File: config.mk
export PLATFORM = asap7
export DESIGN_NAME = fifo_cdc_rd_ctrl
export DESIGN_NICKNAME = d
export VERILOG_FILES = /design/src/rtl/fifo_cdc_rd_ctrl.sv
export SDC_FILE = /design/constraint.sdc
export NUM_CORES = 1
export LEC_CHECK = 0
export BUFFER_PORTS_ARGS = -buffer_cell BUFx2_ASAP7_75t_R
export CORE_AREA = 2 2 10.1 7.9
export CORNER = BC
export DETAILED_ROUTE_END_ITERATION = 7
export DIE_AREA = 0 0 12.1 9.9
export PLACE_DENSITY = 0.69
export SLEW_MARGIN = 20
export SYNTH_ARGS = -nofsm -noshare
export SYNTH_HDL_FRONTEND = slang
export SYNTH_SLANG_ARGS = --single-unit
File: constraint.sdc
# times in ps, capacitances in fF
create_clock -name pclk_i -period 175 [get_ports pclk_i]
set_input_delay 35 -clock pclk_i [delete_from_list [all_inputs] [get_ports pclk_i]]
set_output_delay 35 -clock pclk_i [all_outputs]
set_load 2 [all_outputs]
File: src/rtl/fifo_cdc_rd_ctrl.sv
// Read-side controller of the dual-clock FIFO: syncs the Gray write pointer, issues
// RAM reads, absorbs the 1-cycle RAM latency and returns the Gray read pointer.
module fifo_cdc_rd_ctrl #(
  parameter  int width_p = 8,
  parameter  int depth_p = 16,
  localparam int AW      = $clog2(depth_p)
) (
  input  logic               pclk_i,
  input  logic               reset_i,
  input  logic [AW:0]        wr_ptr_gray_i,
  output logic [AW:0]        rd_ptr_gray_o,
  output logic               ram_rd_valid_o,
  output logic [AW-1:0]      ram_rd_addr_o,
  input  logic [width_p-1:0] ram_rd_data_i,
  output logic               valid_o,
  output logic [width_p-1:0] data_o,
  input  logic               ready_i
);

  logic [AW:0] wr_gray_s1, wr_gray_s2;
  logic [AW:0] wr_ptr_bin_sync;
  logic [AW:0] rd_ptr_bin, next_bin;
  logic        empty, issue;

  // Plain two-flop synchroniser; nothing may sit between the stages.
  always_ff @(posedge pclk_i or posedge reset_i) begin
    if (reset_i) begin
      wr_gray_s1 <= '0;
      wr_gray_s2 <= '0;
    end else begin
      wr_gray_s1 <= wr_ptr_gray_i;
      wr_gray_s2 <= wr_gray_s1;
    end
  end

  always_comb begin
    wr_ptr_bin_sync[AW] = wr_gray_s2[AW];
    for (int i = AW-1; i >= 0; i--)
      wr_ptr_bin_sync[i] = wr_ptr_bin_sync[i+1] ^ wr_gray_s2[i];
  end

  assign empty          = (rd_ptr_bin == wr_ptr_bin_sync);
  assign issue          = !empty && (!valid_o || ready_i);
  assign next_bin       = rd_ptr_bin + {{AW{1'b0}}, 1'b1};
  assign ram_rd_valid_o = issue;
  assign ram_rd_addr_o  = rd_ptr_bin[AW-1:0];
  // RAM holds its output while no new read is issued, so this stays stable under stall.
  assign data_o         = ram_rd_data_i;

  always_ff @(posedge pclk_i or posedge reset_i) begin
    if (reset_i) begin
      rd_ptr_bin    <= '0;
      rd_ptr_gray_o <= '0;
      valid_o       <= 1'b0;
    end else begin
      if (issue) begin
        rd_ptr_bin    <= next_bin;
        rd_ptr_gray_o <= next_bin ^ (next_bin >> 1);
      end
      if (issue)        valid_o <= 1'b1;
      else if (ready_i) valid_o <= 1'b0;
    end
  end

endmodule
# Yosys cells after proc, flatten, opt, wreduce, memory -nomap -nowiden
# Index checks and enable logic that the tools add are counted.
# totals
ff_bits	21
latch_bits	0
mem_bits_rw	0
romBits	0
in_bits	16
output_inout_bits	19
memories	0
# op_classes
add_sub_neg	1
multipliers	0
div	0
n_lt_le_gt_ge	0
n_eq_ne	1
n_shift	0
n_mux	2
bitwise	5
reduce_logical	5
# ops
operator	count
$add 5x1->5 const B	1
$eq 5x5->1	1
$xor 5x4->5	1
$xor 1x1->1	4
$logic_not 1->1	2
$mux 1	2
$reduce_bool 2->1	1
$logic_and 1x1->1	1
$logic_or 1x1->1	1

# Logic depth before layout (Yosys ltp)
# Gate-level depths: netlist (run 1).
# depth
ltp_word	8
ltp_mapped	6
depth_no_buf	5

# Least setup slack after synthesis (run 1)
# Ideal clock, no wire load.
# synth_timing
path_type	reg2reg
from	register wr_gray_s2[4]
to	register rd_ptr_gray_o[0]
setup_time_ps	14.7
t_arrival_ps	177.1
t_required_ps	160.3
path_slack_ps	-16.8
stages_incl_launch_ff	6
n_path_buf	0
cell_sequence	DFFASRHQNx1 -> XNOR2x1 -> XNOR2x2 -> AO32x2 -> NAND3x2 -> AO21x2
# synth_via
elab_chain_cells	7
# synth_lines
item	line_no	rtl
start: declaration	20	logic [AW:0] wr_gray_s1, wr_gray_s2;
start signal: assignment	32	wr_gray_s2 <= wr_gray_s1;
$xor 1x1->1 (4 in series)	39	wr_ptr_bin_sync[i] = wr_ptr_bin_sync[i+1] ^ wr_gray_s2[i];
$eq 5x5->1 (*)	42	assign empty = (rd_ptr_bin == wr_ptr_bin_sync);
$logic_not 1->1 (*)	43	assign issue = !empty && (!valid_o || ready_i);
$logic_and 1x1->1 (*)	43	
net ram_rd_valid_o	12	output logic ram_rd_valid_o,
end signal: assignment	58	rd_ptr_gray_o <= next_bin ^ (next_bin >> 1);
end: declaration	11	output logic [AW:0] rd_ptr_gray_o,
# The timed path passes the listed nets; every way through them passes the cells marked *.
# A chain may end at the register's enable or synchronous reset.

# Worst setup path after layout (run 1)
# layout_timing
from	register wr_gray_s2[4]
to	output port ram_rd_valid_o
# layout_via
elab_chain_cells	7
# layout_lines
item	line_no
$xor 1x1->1 (4 in series)	39
$eq 5x5->1 (*)	42
$logic_not 1->1 (*)	43
$logic_and 1x1->1 (*)	43
end: declaration	12
# Every way passes the cells marked *; elsewhere a longest branch is shown, timed or not.

==> results.tsv, run 1 <==
metric	value	unit
Syn-to-layout area delta	33.6	%
actual slew at the worst max-slew pin	122	ps
latest clock arrival within the worst-skew pair	35	ps
hold path start	wr_ptr_gray_i[3]	
R2R cell count	7	
drc violations	0	
clk sinks	20	
Critical Path End Type	primary output	
Starting DRT DRC Count	20	
Antenna Cells	0	
MaxCap Viol Count	0	
final period utilization	1.34	
Synth top area share	0.493	
slack of the critical path	-59.9	ps
worst r2r src	wr_gray_s2[4]	
Mean Syn Cell Area	0.157	sq um
GP Congestion	0.513	
final hold viol count	0	
drt first pass iters	2	
crit path kind	flop to primary output	
I/O pin count	35	
clk buf depth	2	
Slew Limit Fails	0	
Die Span X	12.1	um
Peak VDD IR	11.5	mV
Setup TNS	-269	ps
worst slack, placed	-23.2	ps
slowest CP cell	DFFASRHQNx1	
CP Launch Type	flop	
Syn Inst Count	98	
CTS tree	built	
post-DP HPWL	207	um
most common cell after layout, fill and taps aside	BUFx2	
worst min-delay path category	input pin to flop	
Leak	0.0106	uW
total CTS buffers	3	
vias in the first global route	920	
Slew Limit Headroom	0.618	
largest net degree at the start of global routing	21	
Worst Hold Depth	2	
Yosys reg bits	20	
layout filler cell count	226	
Buf/Inv on CP	1	
chip height	9.90	um
via count	956	
die area	120	sq um
Layout Skew	3.57	ps
kind of cell adding the most delay to the critical path	XOR/XNOR gates	
layout net count	171	
sequential cell area fraction in the yosys report	0.493	
crit-path cells	XNOR2x1 -> XNOR2x2 -> AO32x2 -> NAND3x2 -> BUFx3	
Setup violations, final	11	
CTS clk-pin slew, worst paths	26	ps
routed vias/inst	4.88	
CTS HTree Levels	1	
Worst Hold End	wr_gray_s1[3]	
core area	45.6	sq um
Final ANT Viol Nets	0	
share of layout cells above drive strength 1	0.461	
routed wire length	261	um
Root Driver	BUFx2	
initial core utilization	0.337	
Cell variety after synth	24	
slowest stage delay, CP	50	ps
Required @ worst endpoint	140	ps
synth top area cells	DFFASRHQNx1 49%, XNOR2x2 7.3%, XNOR2x1 5.7%, INVx1 5.4%, BUFx2 4.3%	
reg2reg end	rd_ptr_bin[0]	
Min Hold Slack	7.84	ps
commonest non-fill, non-tap cells in the layout	25 x BUFx2, 20 x DFFASRHQNx1, 20 x TIEHIx1, 19 x INVx1, 19 x BUFx3	
GRT Total Usage	0.0267	
Yosys Warn Count	1	
wire length of the first global-routing pass	422	um
status	finished, violations left	
minimum clock period	235	ps
unrepaired setup endpoints after global routing	yes	
WL per Instance	1.33	um
largest area contributor in the netlist	DFFASRHQNx1	
Max Fclk	4260	MHz
Rows	21	
crit path max fanout	3	
# port buffers	18	
PD cells	46100	nW/um^2
gr ovfl total	0	
failing checks	negative setup slack	
R2R setup slack	-29	ps
Syn Std Cell Area	15.4	sq um
Worst Path Arrival	200	ps
[kinds of logic after synthesis]
logic type	share of synthesized area
other	0.00284
and+or+nand+nor	0.155
AOI/OAI and AO/OA	0.0730
buffers and inverters	0.116
DFF	0.493
xor gates and xnor gates	0.161
[routing by layer]
metal,global-route usage,up-vias,wire length (um)
M1,-,377,-
M2,0.0537,518,100
M3,0.0533,34,130
M4,0.0200,27,25
M5,0.00343,0,5
M6,0,0,0
M7,0,-,0
[power by group]
group,switching (uW),internal (uW)
Clock,56.3,26.7
Sequential,31.5,225
Combinational,260,347
[timing repair]
| action | CTS | global route |
|---|---|---|
| hold endpoints to repair | 5 | 0 |
| resized for setup | 2 | 5 |
| pin swaps | 5 | 9 |
| endpoints found under the setup margin | 10 | 11 |
| hold buffers | 5 | 0 |
| cloned | 0 | 0 |
| setup buffers | 3 | 7 |
[registers in the layout (all words and copies together) (netlist names)]
register	count
rd_ptr_bin	4
wr_gray_s2	5
valid_o	1
rd_ptr_gray_o	5
wr_gray_s1	5
[area by class of cell]
class                   instances  area (sq um)  share of cell area
inverters                      19         0.831              0.0405
well taps                      42          1.22              0.0596
clock inverters                 1        0.0729             0.00355
multi-input cells              47          6.04               0.294
repair buffers                 44          3.70               0.180
flip-flops and latches         20          7.58               0.369
tie cells                      20         0.875              0.0426
clock buffers                   3         0.219              0.0106
[synth_stat cells (all sizes together)]
master / n
NAND3: 2
XNOR2: 12
NAND2: 1
XOR2: 3
AND2: 3
OR4: 1
OAI21: 1
DFFASRHQN: 20
OR3: 5
AO32: 1
AND4: 4
NOR2: 5
OA21: 1
AO21: 2
AND5: 1
BUF: 11
TIEHI: 1
INV: 19
AOI21: 5
[metrics by stage]
step           total power, uW  cell area, sq um  std cells  utilization
3_3_place_gp               807              18.9        179        0.415
4_1_cts                    913              19.9        191        0.437
3_5_place_dp               812              18.9        179        0.415
5_1_grt                    982              20.5        196        0.450
6_report                   947              20.5        196        0.450
2_1_floorplan              682              16.2        117            -
[worst max-delay path by stage]
stage	start	endpoint	slack (ps)	depth (start not counted)
2_1_floorplan	wr_gray_s2[4]	rd_ptr_gray_o[0]	-16	5
3_3_place_gp	wr_gray_s2[4]	ram_rd_valid_o	-21	5
4_1_cts	wr_gray_s2[4]	ram_rd_valid_o	-62	5
6_report	wr_gray_s2[4]	ram_rd_valid_o	-60	5
5_1_grt	wr_gray_s2[4]	ram_rd_valid_o	-66	5
3_5_place_dp	wr_gray_s2[4]	ram_rd_valid_o	-23	5
[worst reg2reg max path: stages (launching register included)]
cell and delay [ps]:
DFFASRHQNx1 50, XNOR2x1 24, XNOR2x2 30, AO32x2 30
NAND3x2 16, BUFx3 15, BUFx6f 13, XNOR2x1 15
Note: power is estimated with default switching activity, not from simulation.
==> run 2, diff against run 1 <==
--- a/config.mk
+++ b/config.mk
@@ -5,12 +5,12 @@
 export SDC_FILE = /design/constraint.sdc
 export NUM_CORES = 1
 export LEC_CHECK = 0
-export BUFFER_PORTS_ARGS = -buffer_cell BUFx2_ASAP7_75t_R
 export CORE_AREA = 2 2 10.1 7.9
 export CORNER = BC
 export DETAILED_ROUTE_END_ITERATION = 7
 export DIE_AREA = 0 0 12.1 9.9
-export PLACE_DENSITY = 0.69
+export DONT_BUFFER_PORTS = 1
+export PLACE_DENSITY = 0.62
 export SLEW_MARGIN = 20
 export SYNTH_ARGS = -nofsm -noshare
 export SYNTH_HDL_FRONTEND = slang
==> results.tsv, run 2 (synthesis results as in run 1) <==
metric	value	unit	change
CTS HTree Levels	1		unchanged
core area	45.6	sq um	unchanged
actual slew at the worst max-slew pin	122	ps	about the same
GP Congestion	0.500		was 0.513
Die Span X	12.1	um	unchanged
Final Core Density	0.430		was 0.450
worst r2r src	wr_gray_s2[2]		was wr_gray_s2[4]
Worst Hold End	wr_gray_s1[4]		was wr_gray_s1[3]
die area	120	sq um	unchanged
I/O pin count	35		unchanged
reg2reg end	rd_ptr_bin[2]		was rd_ptr_bin[0]
clk sinks	20		unchanged
Antenna Cells	0		unchanged
Max Fclk	4460	MHz	was 4260 MHz
crit path max fanout	5		was 3
Syn-to-layout area delta	27.6	%	was 33.6%
Area after DPL	17.9	sq um	was 18.9 sq um
drc violations	0		unchanged
Final ANT Viol Nets	0		unchanged
WL per Instance	1.42	um	was 1.33 um
crit-path cells	XNOR2x1 -> XNOR2x2 -> AO32x2 -> NAND3x2		was XNOR2x1 -> XNOR2x2 -> AO32x2 -> NAND3x2 -> BUFx3
R2R setup slack	-37	ps	was -29 ps
Setup violations, final	11		unchanged
GRT Total Usage	0.0267		about the same
unrepaired setup endpoints after global routing	yes		unchanged
failing checks	negative setup slack		unchanged
crit path kind	flop to primary output		unchanged
CTS clk-pin slew, worst paths	26	ps	about the same
CP Launch Type	flop		unchanged
Final Cell Area	19.6	sq um	was 20.5 sq um
Rows	21		unchanged
M4 WL post-DR	33	um	was 25 um
commonest non-fill, non-tap cells in the layout	20 x DFFASRHQNx1, 20 x TIEHIx1, 18 x INVx1, 15 x BUFx3, 13 x BUFx2		was 25 x BUFx2, 20 x DFFASRHQNx1, 20 x TIEHIx1, 19 x INVx1, 19 x BUFx3
slowest CP cell	DFFASRHQNx1		unchanged
layout net count	157		was 171
status	finished, violations left		unchanged
Buf/Inv on CP	0		was 1
# port buffers	0		was 18
gr ovfl total	0		unchanged
layout filler cell count	232		was 226
routed wire length	258	um	was 261 um
biggest regs	rd_ptr_gray_o (5), wr_gray_s1 (5), wr_gray_s2 (5)		unchanged
drt first pass iters	2		unchanged
largest net degree at the start of global routing	21		unchanged
Peak VDD IR	9.46	mV	was 11.5 mV
CTS tree	built		unchanged
final hold viol count	0		unchanged
minimum clock period	224	ps	was 235 ps
chip height	9.90	um	unchanged
share of layout cells above drive strength 1	0.414		was 0.461
routed wl M3	122	um	was 130 um
Root Driver	BUFx2		unchanged
Worst Path Arrival	189	ps	was 200 ps
worst min-delay path category	input pin to flop		unchanged
Leak	0.0101	uW	was 0.0106 uW
MaxCap Viol Count	0		unchanged
Critical Path End Type	primary output		unchanged
PD cells	44900	nW/um^2	was 46,100 nW/um^2
slack of the critical path	-49.1	ps	was -59.9 ps
Layout Skew	3.21	ps	was 3.57 ps
Slew Limit Headroom	0.620		was 0.618
total CTS buffers	3		unchanged
routed vias/inst	4.98		was 4.88
via count	906		was 956
initial core utilization	0.337		unchanged
Setup TNS	-280	ps	was -269 ps
wire length of the first global-routing pass	410	um	was 422 um
vias in the first global route	865		was 920
power consumption	881	uW	was 947 uW
post-DP HPWL	210	um	was 207 um
Starting DRT DRC Count	31		was 20
Worst Hold Depth	2		unchanged
M2 WL	94	um	was 100 um
slowest stage delay, CP	50	ps	about the same
Required @ worst endpoint	140	ps	about the same
clk buf depth	2		unchanged
Slew Limit Fails	0		unchanged
kind of cell adding the most delay to the critical path	XOR/XNOR gates		unchanged
hold path start	wr_ptr_gray_i[4]		was wr_ptr_gray_i[3]
final period utilization	1.28		was 1.34
R2R cell count	7		unchanged
latest clock arrival within the worst-skew pair	35	ps	about the same
## run 2: cell types whose count changed in the layout (fill, tap and decap cells not counted), sizes merged
| cell | change |
|---|---|
| BUF | -14 |
## run 2: routing by layer
layer	share of wire	vias up	track usage
M3	0.47	30	0.0500
M7	0	-	0
M2	0.36	502	0.0516
M5	0.027	2	0.00618
M1	-	347	-
M4	0.13	25	0.0232
M6	0	0	0.000496
## run 2: timing repair
item                                    CTS  global route
setup buffers                             5             0
endpoints found under the setup margin   10            11
resized for setup                         1             6
pin swaps                                 6             4
endpoints found under the hold margin     5             0
cloned                                    0             0
hold buffers                             10             0
## run 2: report_power, final
part / internal [uW] / switching [uW]
clock network: 26.7 / 56.4
logic: 294 / 241
registers: 225 / 37.2
## run 2: how the worst max path moves through the flow
stage / from / end / slack (ps) / cells after the start
3_5_place_dp: wr_gray_s2[4] / ram_rd_valid_o / -14 / 4
4_1_cts: wr_gray_s2[4] / ram_rd_valid_o / -50 / 4
2_1_floorplan: wr_gray_s2[4] / rd_ptr_gray_o[0] / -16 / 5
6_report: wr_gray_s2[4] / ram_rd_valid_o / -49 / 4
5_1_grt: wr_gray_s2[4] / ram_rd_valid_o / -57 / 4
3_3_place_gp: wr_gray_s2[4] / ram_rd_valid_o / -13 / 4
## run 2: layout make-up
cell class                      count  area [sq um]  area share
Sequential cell                    20          7.58       0.386
Multi-Input combinational cell     47          6.04       0.308
Timing Repair Buffer               30          2.77       0.141
Tap cell                           42          1.22      0.0624
Tie cell                           20         0.875      0.0446
Inverter                           19         0.846      0.0431
Clock buffer                        3         0.219      0.0111
Clock inverter                      1        0.0729     0.00371
## run 2: stage by stage
stage	hold slack (ps)	setup WS (ps)	std cells
global route	5.31	-57.1	182
detailed placement	25.1	-14.2	163
CTS	6.63	-50.4	182
global placement	25.1	-12.7	163
floorplan	25.0	-16.3	117
finish	7.55	-49.1	182
==> run 3, diff against run 2 <==
--- a/config.mk
+++ b/config.mk
@@ -7,10 +7,11 @@
 export LEC_CHECK = 0
 export CORE_AREA = 2 2 10.1 7.9
 export CORNER = BC
+export CTS_BUF_LIST = BUFx4_ASAP7_75t_R BUFx8_ASAP7_75t_R
 export DETAILED_ROUTE_END_ITERATION = 7
 export DIE_AREA = 0 0 12.1 9.9
 export DONT_BUFFER_PORTS = 1
-export PLACE_DENSITY = 0.62
+export PLACE_DENSITY_LB_ADDON = 0.15
 export SLEW_MARGIN = 20
 export SYNTH_ARGS = -nofsm -noshare
 export SYNTH_HDL_FRONTEND = slang
==> results.tsv, run 3 (synthesis results as in run 1) <==
metric	value	unit	change
CP Launch Type	flop		unchanged
MaxCap Viol Count	0		unchanged
Setup violations, final	11		unchanged
Final Core Density	0.435		was 0.430
final period utilization	1.32		was 1.28
via count	947		was 906
GP Congestion	0.531		was 0.500
routed wire length	268	um	was 258 um
Die Span X	12.1	um	unchanged
clk buf depth	2		unchanged
WL per Instance	1.46	um	was 1.42 um
hold path start	wr_ptr_gray_i[3]		was wr_ptr_gray_i[4]
CTS HTree Levels	1		unchanged
I/O pin count	35		unchanged
Worst Path Arrival	196	ps	was 189 ps
final hold viol count	0		unchanged
clk sinks	20		unchanged
vias in the first global route	853		was 865
actual slew at the worst max-slew pin	126	ps	was 122 ps
worst r2r src	wr_gray_s2[4]		was wr_gray_s2[2]
Leak	0.0101	uW	about the same
Starting DRT DRC Count	22		was 31
drt first pass iters	4		was 2
Slew Limit Headroom	0.607		was 0.620
Slew Limit Fails	0		unchanged
Syn-to-layout area delta	29.0	%	was 27.6%
Area after DPL	17.8	sq um	was 17.9 sq um
drc violations	0		unchanged
# port buffers	0		unchanged
minimum clock period	231	ps	was 224 ps
Max Fclk	4330	MHz	was 4460 MHz
Antenna Cells	0		unchanged
placed cells	162		was 163
Final Cell Area	19.8	sq um	was 19.6 sq um
worst min-delay path category	input pin to flop		unchanged
CTS tree	built		unchanged
Critical Path End Type	primary output		unchanged
CTS clk-pin slew, worst paths	18	ps	was 26 ps
share of layout cells above drive strength 1	0.426		was 0.414
slack of the critical path	-55.8	ps	was -49.1 ps
initial core utilization	0.337		unchanged
unrepaired setup endpoints after global routing	yes		unchanged
chip height	9.90	um	unchanged
gr ovfl total	0		unchanged
Post-Layout Cell Count	183		was 182
GRT Total Usage	0.0275		was 0.0267
CP Launch Point	wr_gray_s2[4]		unchanged
status	finished, violations left		unchanged
die area	120	sq um	unchanged
post-DP HPWL	203	um	was 210 um
Layout Skew	1.80	ps	was 3.21 ps
Final ANT Viol Nets	0		unchanged
commonest non-fill, non-tap cells in the layout	20 x DFFASRHQNx1, 20 x TIEHIx1, 19 x INVx1, 19 x BUFx3, 10 x BUFx2		was 20 x DFFASRHQNx1, 20 x TIEHIx1, 18 x INVx1, 15 x BUFx3, 13 x BUFx2
Required @ worst endpoint	140	ps	about the same
crit path max fanout	6		was 5
failing checks	negative setup slack		unchanged
layout filler cell count	245		was 232
PD cells	46100	nW/um^2	was 44,900 nW/um^2
Rows	21		unchanged
latest clock arrival within the worst-skew pair	39	ps	was 35 ps
power consumption	916	uW	was 881 uW
largest net degree at the start of global routing	21		unchanged
routed vias/inst	5.17		was 4.98
crit path kind	flop to primary output		unchanged
core area	45.6	sq um	unchanged
biggest regs	rd_ptr_gray_o (5), wr_gray_s1 (5), wr_gray_s2 (5)		unchanged
Min Hold Slack	4.40	ps	was 7.55 ps
Root Driver	BUFx4		was BUFx2
wire length of the first global-routing pass	422	um	was 410 um
layout net count	158		was 157
Peak VDD IR	8.97	mV	was 9.46 mV
total CTS buffers	3		unchanged
[run 3: changes by cell type in the layout (fill, tap and decap cells not counted), sizes merged]
cell | previous run | this run
BUF | 33 | 34
[run 3: final cells by class]
type	count	area [sq um]	share of cell area
Tap cell	42	1.22	0.0617
Sequential cell	20	7.58	0.382
Timing Repair Buffer	31	2.68	0.135
Multi-Input combinational cell	47	6.27	0.316
Tie cell	20	0.875	0.0441
Clock inverter	1	0.0729	0.00367
Inverter	19	0.831	0.0419
Clock buffer	3	0.306	0.0154
[run 3: path summary, 6_finish.rpt]
check | depth (start not counted) | to | slack (ps)
worst max register to register | 7 | rd_ptr_gray_o[4] | -41
max in group asynchronous | 1 | valid_o | 144
worst min register to register | 1 | wr_gray_s2[0] | 31
min in group asynchronous | 1 | rd_ptr_gray_o[4] | 12
worst max-delay path | 4 | ram_rd_valid_o | -56
worst min-delay path | 2 | wr_gray_s1[3] | 4
[run 3: per-layer routing]
metal	wire, um	GRT usage	vias to the layer above
M4	23	0.0180	23
M6	0	0.000992	0
M1	-	-	351
M5	8	0.00721	2
M7	0	0	-
M3	120	0.0487	39
M2	116	0.0607	532
[run 3: critical path, cell delays in order, from the launching register on]
cell	delay, ps
DFFASRHQNx1	48
XNOR2x1	25
XNOR2x2	30
AO32x2	30
NAND3x2	21
[run 3: timing repair]
action / 4_1_cts / 5_1_grt
resized for setup: 4 / 1
setup buffers: 3 / 5
endpoints found under the setup margin: 10 / 11
hold buffers: 10 / 0
hold endpoints to repair: 5 / 0
pin swaps: 5 / 2
[run 3: metrics by stage]
step	TNS, ps	setup slack (ps)
floorplan	-76.0	-16.3
CTS	-214	-58.5
finish	-262	-55.8
global placement	-135	-19.7
detailed placement	-142	-20.8
global route	-319	-61.1
[run 3: power breakdown]
group	switching [uW]	internal [uW]
sequential	31.5	226
clock	58.2	44.4
combinational	253	303
